**src/rtl/cnt_reset_sched.sv**
```systemverilog
// cnt_reset_sched: round-robin arbiter that pulses the count generator's reset and times its restart.
module cnt_reset_sched #(
  parameter int NUM_REQ = 4,
  parameter int PULSE_LEN = 2,
  parameter int MAX_WAIT = 48,
  localparam int IW = $clog2(NUM_REQ)
) (
  input  logic               clk,
  input  logic               rst,
  input  logic [NUM_REQ-1:0] req,
  input  logic [31:0]        count_in,
  input  logic               parity_in,
  input  logic               valid_in,
  output logic               cnt_rst,
  output logic               busy,
  output logic [IW-1:0]      grant_id,
  output logic [NUM_REQ-1:0] ack,
  output logic [NUM_REQ-1:0] err,
  output logic               parity_err,
  output logic [31:0]        last_count
);
  typedef enum logic [2:0] {IDLE, PULSE, WAIT, DONE_OK, DONE_TO} state_t;
  state_t state;
  logic [IW-1:0] ptr, pick;
  logic found;
  logic [3:0] pcnt;
  logic [7:0] wait_cnt;
  logic [2*NUM_REQ-1:0] dbl;
  // Rotate requests so bit 0 is the RR pointer; lowest set bit wins.
  always_comb begin
    dbl = {req, req} >> ptr;
    pick = '0;
    found = 1'b0;
    for (int i = NUM_REQ - 1; i >= 0; i--)
      if (dbl[i]) begin
        pick = IW'((int'(ptr) + i) % NUM_REQ);
        found = 1'b1;
      end
  end
  always_ff @(posedge clk or posedge rst)
    if (rst) begin
      state <= IDLE;
      ptr <= '0;
      pcnt <= '0;
      wait_cnt <= '0;
      cnt_rst <= 1'b0;
      busy <= 1'b0;
      grant_id <= '0;
      ack <= '0;
      err <= '0;
      parity_err <= 1'b0;
      last_count <= '0;
    end else begin
      ack <= '0;
      err <= '0;
      if (valid_in) begin
        last_count <= count_in;
        if (parity_in != ^count_in) parity_err <= 1'b1;
      end
      case (state)
        IDLE:
          if (found) begin
            grant_id <= pick;
            ptr <= IW'((int'(pick) + 1) % NUM_REQ);
            state <= PULSE;
            busy <= 1'b1;
            cnt_rst <= 1'b1;
            pcnt <= '0;
          end
        PULSE:
          if (pcnt == 4'(PULSE_LEN - 1)) begin
            cnt_rst <= 1'b0;
            state <= WAIT;
            wait_cnt <= '0;
          end else pcnt <= pcnt + 4'd1;
        WAIT:
          if (valid_in && count_in <= 32'd1) begin
            state <= DONE_OK;
            ack <= NUM_REQ'(1) << grant_id;
          end else if (wait_cnt == 8'(MAX_WAIT - 1)) begin
            state <= DONE_TO;
            err <= NUM_REQ'(1) << grant_id;
          end else wait_cnt <= (wait_cnt == 8'hff) ? wait_cnt : wait_cnt + 8'd1;
        DONE_OK, DONE_TO: begin
          state <= IDLE;
          busy <= 1'b0;
        end
        default: state <= IDLE;
      endcase
    end
endmodule

```
**config.mk**
```make
export PLATFORM = ihp-sg13g2
export DESIGN_NAME = cnt_reset_sched
export DESIGN_NICKNAME = d
export VERILOG_FILES = /design/src/rtl/cnt_reset_sched.sv
export SDC_FILE = /design/constraint.sdc
export NUM_CORES = 1
export LEC_CHECK = 0
export BUFFER_PORTS_ARGS = -buffer_cell sg13g2_buf_2
export CORE_MARGIN = 18
export CORE_UTILIZATION = 57
export DETAILED_ROUTE_END_ITERATION = 16
export PLACE_DENSITY_LB_ADDON = 0.08
export SYNTH_ARGS = -nofsm -noshare
export SYNTH_HDL_FRONTEND = slang
export SYNTH_SLANG_ARGS = --single-unit
```
**constraint.sdc**
```tcl
create_clock -name clk -period 5.1 [get_ports clk]
set_clock_uncertainty 0.1 [all_clocks]
set_input_delay 0.765 -clock clk [delete_from_list [all_inputs] [get_ports clk]]
set_output_delay 0.765 -clock clk [all_outputs]
set_load 0.02 [all_outputs]
```
**ihp-sg13g2_excerpts/config.mk**
```make
# From ihp-sg13g2/config.mk (excerpt)
# A value set with ?= is a default, which the design's own settings replace.
export DONT_USE_CELLS += \
sg13g2_lgcp_1 \
sg13g2_sighold \
sg13g2_slgcp_1 \
sg13g2_dfrbp_2
export MIN_ROUTING_LAYER    ?= Metal2
export MAX_ROUTING_LAYER    ?= Metal5
```
**ihp-sg13g2_excerpts/tech.lef**
```lef
# From ihp-sg13g2/lef/sg13g2_tech.lef (excerpt)
LAYER Metal2
  TYPE ROUTING ;
  DIRECTION VERTICAL ;
  PITCH 0.48 ;
  WIDTH 0.20 ;
END Metal2
LAYER Metal3
  TYPE ROUTING ;
  DIRECTION HORIZONTAL ;
  PITCH 0.42 ;
  WIDTH 0.20 ;
END Metal3
LAYER Metal4
  TYPE ROUTING ;
  DIRECTION VERTICAL ;
  PITCH 0.48 ;
  WIDTH 0.20 ;
END Metal4
LAYER Metal5
  TYPE ROUTING ;
  DIRECTION HORIZONTAL ;
  PITCH 0.42 ;
  WIDTH 0.20 ;
END Metal5
# From ihp-sg13g2/lef/sg13g2_stdcell.lef (excerpt)
SITE CoreSite
  CLASS CORE ;
  SIZE 0.48 BY 3.78 ;
END CoreSite
```
**ihp-sg13g2_excerpts/setRC.tcl**
```tcl
# From ihp-sg13g2/setRC.tcl (excerpt)
# Resistance in kohm and capacitance in pF, per um of wire. Final timing uses extracted values instead.
set_layer_rc -layer Metal2 -resistance 2.53519E-03 -capacitance 1.69121E-04
set_layer_rc -layer Metal3 -resistance 1.54329E-03 -capacitance 1.82832E-04
set_layer_rc -layer Metal4 -resistance 6.31424E-04 -capacitance 1.66454E-04
set_layer_rc -layer Metal5 -resistance 6.84051E-04 -capacitance 8.57431E-05
set_wire_rc -signal -resistance 2.07259E-03 -capacitance 1.73072E-04
set_wire_rc -clock -resistance 2.48603E-03 -capacitance 1.44812E-04
```
**ihp-sg13g2_excerpts/cells.lib**
```liberty
/* Parts of the Liberty data used for synthesis and timing (excerpt, values as in the source). It
   holds, for a selection of cell families, the type with the most instances after synthesis. It
   also covers part of the worst setup path after layout. Some of that path's arcs have their delay
   table, with only the index points near the path's slews and loads. Of an arc's conditions, only
   those that set its delay on the path are kept. Further tables are examples, with their first few
   index points only. Other cells, attributes and tables are omitted. */
/* ihp-sg13g2/lib/sg13g2_stdcell_typ_1p20V_25C.lib */
library (sg13g2_stdcell_typ_1p20V_25C) {
  delay_model : table_lookup;
  capacitive_load_unit (1,pf);
  leakage_power_unit : "1pW";
  time_unit : "1ns";
  voltage_unit : "1V";
  input_threshold_pct_fall : 50;
  input_threshold_pct_rise : 50;
  nom_temperature : 25;
  nom_voltage : 1.2;
  output_threshold_pct_fall : 50;
  output_threshold_pct_rise : 50;
  slew_lower_threshold_pct_fall : 20;
  slew_lower_threshold_pct_rise : 20;
  slew_upper_threshold_pct_fall : 80;
  slew_upper_threshold_pct_rise : 80;
  operating_conditions (sg13g2_stdcell_typ_1p20V_25C) {
    process : 1;
    temperature : 25;
    voltage : 1.2;
  }
  power_lut_template (POWER_7x7ds1) {
    variable_1 : input_transition_time;
    variable_2 : total_output_net_capacitance;
  }
  lu_table_template (TIMING_DELAY_7x7ds1) {
    variable_1 : input_net_transition;
    variable_2 : total_output_net_capacitance;
  }
  power_lut_template (passive_POWER_7x1ds1) {
    variable_1 : input_transition_time;
  }
  cell (sg13g2_a21o_1) {
    area : 12.7008;
    pin (X) {
      direction : "output";
      function : "((A1*A2)+B1)";
      max_capacitance : 0.3;
      timing () {
        related_pin : "A2";
        timing_sense : positive_unate;
        timing_type : combinational;
        when : "!B1";
        cell_rise (TIMING_DELAY_7x7ds1) {
          index_1 ("0.0186, 0.0966, 0.174");
          index_2 ("0.001, 0.0234, 0.039");
          values ( \
            "0.0846909, 0.155278, 0.199183", \
            "0.117911, 0.188922, 0.232824", \
            "0.142171, 0.214277, 0.258252" \
          );
        }
      }
    }
    pin (A1) {
      direction : "input";
      capacitance : 0.00271758;
    }
    pin (A2) {
      direction : "input";
      capacitance : 0.00280734;
    }
    pin (B1) {
      direction : "input";
      capacitance : 0.00263163;
    }
  }
  cell (sg13g2_and2_2) {
    area : 10.8864;
    pin (X) {
      direction : "output";
      function : "(A*B)";
      max_capacitance : 0.6;
      timing () {
        related_pin : "A";
        timing_sense : positive_unate;
        timing_type : combinational;
        cell_rise (TIMING_DELAY_7x7ds1) {
          index_1 ("0.0966, 0.174");
          index_2 ("0.001, 0.0468, 0.078");
          values ( \
            "0.118442, 0.19711, 0.241118", \
            "0.144467, 0.225039, 0.269157" \
          );
        }
      }
    }
    pin (A) {
      direction : "input";
      capacitance : 0.00253864;
    }
    pin (B) {
      direction : "input";
      capacitance : 0.00255322;
    }
  }
  cell (sg13g2_buf_2) {
    area : 9.072;
    pin (X) {
      direction : "output";
      function : "A";
      max_capacitance : 0.6;
      timing () {
        related_pin : "A";
        timing_sense : positive_unate;
        timing_type : combinational;
        cell_fall (TIMING_DELAY_7x7ds1) {
          index_1 ("0.0186, 0.0966");
          index_2 ("0.001, 0.0468");
          values ( \
            "0.0610477, 0.122568", \
            "0.0973287, 0.160149" \
          );
        }
      }
    }
    pin (A) {
      direction : "input";
      capacitance : 0.00261926;
    }
  }
  cell (sg13g2_dfrbpq_1) {
    area : 48.9888;
    cell_leakage_power : 510.516;
    pin (Q) {
      direction : "output";
      function : "IQ";
      max_capacitance : 0.3;
    }
    pin (CLK) {
      direction : "input";
      capacitance : 0.00276968;
      internal_power () {
        rise_power (passive_POWER_7x1ds1) {
          index_1 ("0.0186, 0.0966");
          values ( \
            "0.0110468, 0.0106605" \
          );
        }
      }
    }
    pin (D) {
      direction : "input";
      capacitance : 0.00141962;
    }
    pin (RESET_B) {
      direction : "input";
      capacitance : 0.00508666;
    }
    ff (IQ,IQN) {
      clear : "RESET_B'";
      clocked_on : "CLK";
      next_state : "D";
    }
  }
  cell (sg13g2_mux2_1) {
    area : 18.144;
    cell_leakage_power : 246.339;
    pin (X) {
      direction : "output";
      function : "(!S*A0)+(S*A1)";
      max_capacitance : 0.3;
      internal_power () {
        related_pin : "S";
        rise_power (POWER_7x7ds1) {
          index_1 ("0.0186, 0.0966");
          index_2 ("0.001, 0.0234");
          values ( \
            "0.00907677, 0.00945737", \
            "0.00898543, 0.00934673" \
          );
        }
      }
    }
    pin (A0) {
      direction : "input";
      capacitance : 0.00278055;
    }
    pin (A1) {
      direction : "input";
      capacitance : 0.00288461;
    }
    pin (S) {
      direction : "input";
      capacitance : 0.00505031;
    }
  }
  cell (sg13g2_nand4_1) {
    area : 10.8864;
    pin (Y) {
      direction : "output";
      function : "!(A*B*C*D)";
      max_capacitance : 0.3;
      timing () {
        related_pin : "C";
        timing_sense : negative_unate;
        timing_type : combinational;
        cell_fall (TIMING_DELAY_7x7ds1) {
          index_1 ("0.0186, 0.0966, 0.174, 0.3294");
          index_2 ("0.001, 0.0234");
          values ( \
            "0.0791897, 0.257114", \
            "0.10484, 0.287102", \
            "0.122763, 0.31317", \
            "0.149237, 0.359991" \
          );
        }
      }
    }
    pin (A) {
      direction : "input";
      capacitance : 0.00287103;
    }
    pin (B) {
      direction : "input";
      capacitance : 0.00301034;
    }
    pin (C) {
      direction : "input";
      capacitance : 0.00302907;
    }
    pin (D) {
      direction : "input";
      capacitance : 0.00299934;
    }
  }
  cell (sg13g2_nor3_2) {
    area : 16.3296;
    pin (Y) {
      direction : "output";
      function : "!(A+B+C)";
      max_capacitance : 0.6;
      timing () {
        related_pin : "B";
        timing_sense : negative_unate;
        timing_type : combinational;
        cell_rise (TIMING_DELAY_7x7ds1) {
          index_1 ("0.0966, 0.174");
          index_2 ("0.001, 0.0468, 0.078");
          values ( \
            "0.0892436, 0.298488, 0.43628", \
            "0.103805, 0.324675, 0.46273" \
          );
        }
      }
    }
    pin (A) {
      direction : "input";
      capacitance : 0.00575969;
    }
    pin (B) {
      direction : "input";
      capacitance : 0.0057518;
    }
    pin (C) {
      direction : "input";
      capacitance : 0.00557185;
    }
  }
  cell (sg13g2_nor4_2) {
    area : 21.7728;
    pin (Y) {
      direction : "output";
      function : "!(A+B+C+D)";
      max_capacitance : 0.6;
      timing () {
        related_pin : "A";
        timing_sense : negative_unate;
        timing_type : combinational;
        cell_rise (TIMING_DELAY_7x7ds1) {
          index_1 ("0.0186, 0.0966");
          index_2 ("0.001, 0.0468, 0.078");
          values ( \
            "0.111204, 0.386114, 0.570494", \
            "0.13666, 0.41212, 0.597162" \
          );
        }
      }
    }
    pin (A) {
      direction : "input";
      capacitance : 0.00575888;
    }
    pin (B) {
      direction : "input";
      capacitance : 0.00571716;
    }
    pin (C) {
      direction : "input";
      capacitance : 0.00567206;
    }
    pin (D) {
      direction : "input";
      capacitance : 0.00553397;
    }
  }
  cell (sg13g2_o21ai_1) {
    area : 9.072;
    cell_leakage_power : 126.64;
    pin (Y) {
      direction : "output";
      function : "!((A1+A2)*B1)";
      max_capacitance : 0.3;
    }
    pin (A1) {
      direction : "input";
      capacitance : 0.00337155;
    }
    pin (A2) {
      direction : "input";
      capacitance : 0.0033406;
    }
    pin (B1) {
      direction : "input";
      capacitance : 0.00320963;
    }
  }
  cell (sg13g2_or2_1) {
    area : 9.072;
    pin (X) {
      direction : "output";
      function : "(A+B)";
      max_capacitance : 0.3;
      timing () {
        related_pin : "B";
        timing_sense : positive_unate;
        timing_type : combinational;
        cell_rise (TIMING_DELAY_7x7ds1) {
          index_1 ("0.174, 0.3294, 0.6408");
          index_2 ("0.001, 0.0234, 0.039, 0.0648");
          values ( \
            "0.107793, 0.174958, 0.218268, 0.289655", \
            "0.137422, 0.208057, 0.251153, 0.322367", \
            "0.17784, 0.256269, 0.299015, 0.369789" \
          );
        }
      }
    }
    pin (A) {
      direction : "input";
      capacitance : 0.00246875;
    }
    pin (B) {
      direction : "input";
      capacitance : 0.00229712;
    }
  }
  cell (sg13g2_xnor2_1) {
    area : 14.5152;
    cell_leakage_power : 194.767;
    pin (Y) {
      direction : "output";
      function : "!(A^B)";
      max_capacitance : 0.3;
    }
    pin (A) {
      direction : "input";
      capacitance : 0.00562179;
    }
    pin (B) {
      direction : "input";
      capacitance : 0.00508831;
    }
  }
}
```
=== Yosys cells after proc, flatten, opt, wreduce, memory -nomap -nowiden ===
Index checks and enable logic that the tools add are counted.

* Register bits: 62
* Input bits: 40
* Output and inout port bits: 45
* Logic and storage cells: 79

* $add $sub $neg: 6
* Order comparisons: 1
* Equality and inequality tests: 15
* Shift-type cells: 2
* Multiplexer cells: 30
* Reductions and logical operators: 14

{| class="wikitable"
|+ Operators with widths
! operator !! count
|-
| <= comparator 32 x 1 -> 1 bit, second input constant || 1
|-
| 2-to-1 mux 8 bit || 4
|-
| XOR reduction 32 bit || 1
|-
| 2-to-1 mux 4 bit || 7
|-
| case mux 8 bit (2 select lines) || 1
|-
| 2-to-1 mux 3 bit || 4
|-
| inequality test 2 bit, second input constant || 6
|-
| case mux 3 bit (3 select lines) || 1
|-
| AND reduction 3 bit || 3
|-
| adder 8 x 1 -> 8 bit, second input constant || 1
|-
| equality test 8 x 6 -> 1 bit, second input constant || 1
|-
| equality test 8 bit, second input constant || 1
|-
| 2-to-1 mux 2 bit || 4
|-
| case mux 4 bit (2 select lines) || 1
|-
| right shift 8 x 2 -> 4 bit || 1
|-
| equality test 3 x 2 -> 1 bit, second input constant || 2
|-
| 2-to-1 mux 1 bit || 6
|-
| AND reduction 2 bit || 3
|-
| nonzero test 2 bit || 3
|-
| AND reduction 5 bit || 1
|-
| adder 2 x 1 -> 2 bit, second input constant || 2
|-
| adder 2 bit, second input constant || 2
|-
| adder 4 x 1 -> 4 bit, second input constant || 1
|-
| equality test 4 x 1 -> 1 bit, second input constant || 1
|-
| other kinds (9) || 10
|}

=== Logic depth before layout (Yosys ltp) ===
* Depth in word-level cells: 7
* Depth in mapped cells: 10
* Depth with buffers taken out: 7

=== Worst setup path after synthesis ===
No wires, ideal clock.

* Path type: input-to-reg
* Start: input port count_in[3]
* End: register wait_cnt[3]
* Library setup time: 0.117 ns
* Data arrival time: 1.717 ns
* Required time: 4.883 ns
* Setup slack: 3.167 ns
* Stages: 9
* Buffers on the path: 2
* Path through: nor4_2 -> nand4_1 -> nor3_2 -> or2_1 -> buf_4 -> and2_2 -> buf_8 -> a21o_2 -> a21o_1

* Longest elaborated chain between the ends: 4

{| class="wikitable"
|+ RTL lines
! item !! RTL line !! text
|-
| start: declaration || 11 || <nowiki>input logic [31:0] count_in,</nowiki>
|-
| <= comparator 32 x 1 -> 1 bit || 77 || <nowiki>if (valid_in && count_in <= 32'd1) begin</nowiki>
|-
| logical AND 1 bit || 77 ||
|-
| inequality test 2 bit (no line) || n/a ||
|-
| AND reduction 5 bit (no line) || n/a ||
|-
| end signal: assignment || 83 || <nowiki>end else wait_cnt <= (wait_cnt == 8'hff) ? wait_cnt : wait_cnt + 8'd1;</nowiki>
|-
| end: declaration || 27 || <nowiki>logic [7:0] wait_cnt;</nowiki>
|}

No other way between the ends.
A chain may end at the register's enable or synchronous reset.

=== Worst setup path after layout ===
* Start: input port count_in[24]
* End: register wait_cnt[3]

The elaborated chain is that of the path after synthesis.

=== The excerpt's cells in the synthesized netlist ===
{| class="wikitable"
|+ Cells by type
! library cell !! count !! total area (sq um)
|-
| dfrbpq_1 || 62 || 3037.3
|-
| mux2_1 || 32 || 580.6
|-
| xnor2_1 || 29 || 420.9
|-
| o21ai_1 || 23 || 208.7
|-
| nor4_2 || 5 || 108.9
|-
| a21o_1 || 5 || 63.5
|-
| nand4_1 || 5 || 54.4
|-
| buf_2 || 2 || 18.1
|-
| nor3_2 || 1 || 16.3
|-
| and2_2 || 1 || 10.9
|-
| or2_1 || 1 || 9.1
|-
| types not in the excerpt (23) || 99 || 912.6
|-
| total || 265 || 5441.3
|}

=== Cell delays on the worst setup path of the routed design ===
Loads are pin plus wire capacitance. Wire resistance can move a delay away from a plain table lookup.

* Path type: input-to-reg
* Arrival at the input port: 0.7650 ns

{| class="wikitable"
|+ Arc by arc
! library cell !! arc !! edges !! wire delay to the input (ns) !! slew at the input (ns) !! output load (pF) !! arc delay (ns)
|-
| buf_2 || A->X || fall->fall || 0.0000 || 0.0001 || 0.0180 || 0.0749
|-
| nor4_2 || A->Y || fall->rise || 0.0003 || 0.0388 || 0.0047 || 0.1401
|-
| nand4_1 || C->Y || rise->fall || 0.0000 || 0.1027 || 0.0110 || 0.1876
|-
| nor3_2 || B->Y || fall->rise || 0.0002 || 0.1536 || 0.0228 || 0.2036
|-
| or2_1 || B->X || rise->rise || 0.0006 || 0.1803 || 0.0260 || 0.1833
|-
| and2_2 || A->X || rise->rise || 0.0002 || 0.1119 || 0.0325 || 0.1778
|-
| a21o_2 || B1->X || rise->rise || 0.0001 || 0.0825 || 0.0042 || 0.0914
|-
| a21o_1 || A2->X || rise->rise || 0.0000 || 0.0319 || 0.0036 || 0.0984
|}

* Data arrival time: 1.9236 ns
* Required time: 5.2099 ns
* Setup slack: 3.2863 ns

==> results_dict.tcl <==
set metrics [dict create \
    port_buffers 84 \
    initial_utilization 0.591 \
    synth-seq-cells 62 \
    regToRegSetupSlack_ns 3.65 \
    post-cts-setup-buffers 0 \
    cts.path.max_buffers 2 \
    floorplan.die.height_microns 134 \
    failed_checks "fanout limit" \
    num_rows 25 \
    timing.hold.ws_ns 0.192 \
    post_cts_resized 0 \
    cts-root-buf "buf_4" \
    antenna_violating_nets_post_route 0 \
    clk_latency_ns 0.33 \
    mostFrequentLayoutCells "84 x buf_2, 62 x dfrbpq_1, 32 x mux2_1" \
    h-tree-depth 4 \
    fanout_violations 1 \
    post_layout_nonfiller_instances 375 \
    grt_antenna_before_repair 0 \
    coreArea_sq_mm 0.00921 \
    total_leakage_power_nw 210 \
    placement.setup.worst_slack_ns 2.95 \
    area_growth_syn_to_layout_pct 21.8 \
    critPathMaxStageDelay_ns 0.20 \
    series_of_cell_instances_along_the_critical_path "buf_2, nor4_2, nand4_1, nor3_2, or2_1, and2_2, a21o_2, a21o_1" \
    dr_total_vias 2233 \
    tightest_slew_ns 0.316 \
    cts_tree "built" \
    grt_setup_unrepaired "false" \
    gpl.final_weighted_congestion 0.476 \
    grt_use_total 0.0803 \
    grt_pass1_wl_microns 15600 \
    die_width_microns 134 \
    tritoncts.num_buffers 17 \
    critical_path_class "in -> reg" \
    grt_overflow 0 \
    numPlacedInstances 356 \
    avg_synthesized_cell_area_sq_um 20.5 \
    hold_path_end "cnt_rst" \
    finalCritPeriodShare 0.356 \
    post-route-worst-setup-slack_ns 3.29 \
    hpwlAfterDp_microns 7930 \
    utilization 0.720 \
    max_freq_mhz 551 \
    synth_warnings 1 \
    r2r.worst_path.cells 7 \
    worstReg2RegStart "wait_cnt[0]" \
    slowest_stage "nor3_2" \
    path_buf_inv 1 \
    drv.max_cap_violation_count 0 \
    worstHoldPathType "reg -> reg" \
    period_needed_ns 1.81 \
    grt_start_max_net_pins 17 \
    layout.area.seq_sq_mm 0.00304 \
    outcome "finished with violations" \
    numClockSinks 62 \
    cts_hold_buf 0 \
    count_of_different_cell_masters_after_synthesis 34 \
    clk_transition_reported_paths_ns 0.03 \
    finalSetupViolations 0 \
    peakVddDrop_uv 1610 \
    final_layout_size_suffix_gt1_frac 0.296 \
    mappedNetlistNets 305 \
    ioPinCount 85 \
    number_of_inserted_diodes 0 \
    instance_count_of_the_mapped_netlist 265 \
    floorplan.tapcells 0 \
    route.detailed.wl_per_inst_microns 27.1 \
    die_area_sq_mm 0.0179 \
    ys_dominant_reg_cell "dfrbpq_1" \
    timing.critical_path.arrival_ns 1.92 \
    num-fill-cells 401 \
    net_count_reported_at_finish 415 \
    required_ns 5.21 \
    crit_family "simple AND/OR/NAND/NOR gates" \
    commonest_non_fill_non_tap_cell_in_the_layout "buf_2" \
    drtPass1Iterations 4 \
    hold-path-cell-count 2 \
    worst-path-max-fanout 8 \
    multi_input_gate_area_in_the_final_layout_sq_mm 0.00228 \
    hold_path_startpoint "cnt_rst" \
    netlist_area_sq_mm 0.00544 \
    sum_of_routed_wire_length_over_all_layers_microns 10200 \
    critical_path.startpoint_type "input port" \
    hold_viol_final 0 \
    drtIter0Drc 137 \
    timing.setup.tns_ns 0 \
    final_max_slew_viol_count 0 \
    critPathCaptureType "register" \
    maxSlewHeadroom 0.874 \
    sequential_element_share_of_the_synthesized_area 0.558 \
    detailed_route_drc_error_count 0 \
    crit-reg2reg-capture "wait_cnt[3]" \
    power_per_cell_area_mw_per_mm2 218 \
    first_global_vias 2313 \
    vias_per_cell 5.95 \
]
cells in the mapped netlist (6+ instances only):
cell | number | area, sq um
a21oi_1 | 8 | 72.6
dfrbpq_1 | 62 | 3040
inv_1 | 7 | 38.1
mux2_1 | 32 | 581
nand2_1 | 14 | 102
nand2b_1 | 11 | 99.8
nand3_1 | 6 | 54.4
nor2_1 | 18 | 131
o21ai_1 | 23 | 209
xnor2_1 | 29 | 421
cell families after synthesis:
logic type / count (synthesis) / synth area share
AOI/OAI and AO/OA: 41 / 0.0753
buffers and inverters: 15 / 0.0227
xor gates and xnor gates: 34 / 0.0907
and+or+nand+nor: 80 / 0.143
DFF: 62 / 0.558
muxes: 33 / 0.110
metal layers:
| layer | share of wire | vias to the layer above | wire (microns) | global-route usage |
|---|---|---|---|---|
| Metal1 | - | 1201 | - | - |
| Metal2 | 0.58 | 1001 | 5850 | 0.218 |
| Metal3 | 0.41 | 31 | 4190 | 0.116 |
| Metal4 | 0.011 | 0 | 115 | 0 |
| Metal5 | 0 | - | 0 | 0 |
sequential cells by signal, summed over array words and instances (netlist names):
register	cells
last_count	32
wait_cnt	8
ack	4
err	4
pcnt	4
state	3
grant_id	2
ptr	2
busy	1
cnt_rst	1
parity_err	1
worst min-delay path, stage by stage (launching register included):
cell	delay [ns]
dfrbpq_1	0.17
nand2_1	0.04
nand2_1	0.05
worst max path at each step:
stage | depth (start not counted) | to | startpoint | slack (ns)
after floorplan | 1 | ack[0] | rst | 2.94
after global placement | 8 | wait_cnt[3] | count_in[24] | 2.97
after global routing | 8 | wait_cnt[4] | count_in[4] | 3.16
after detailed placement | 8 | wait_cnt[3] | count_in[24] | 2.95
final | 8 | wait_cnt[3] | count_in[24] | 3.29
after CTS | 8 | wait_cnt[3] | count_in[24] | 3.27
report_power, final:
group / internal, W / switching, W / total (W)
logic: 0.000130 / 0.000155 / 0.000285
registers: 0.000747 / 0.0000416 / 0.000789
clock network: 0.000237 / 0.000133 / 0.000370
total: 0.00111 / 0.000330 / 0.00144
metrics by stage:
stage               total power [W]  instance area, sq um
finish                      0.00144                  6630
global route                0.00151                  6630
detailed placement          0.00108                  6230
CTS                         0.00145                  6630
floorplan                   0.00100                  5440
global placement            0.00107                  6230
area by class of cell:
cell class                      count  area share
Multi-Input combinational cell    188       0.344
Inverter                            7     0.00575
Clock buffer                       17      0.0591
Clock inverter                      2     0.00164
Timing Repair Buffer               99       0.131
Sequential cell                    62       0.458
(Power assumes the default switching activity.)
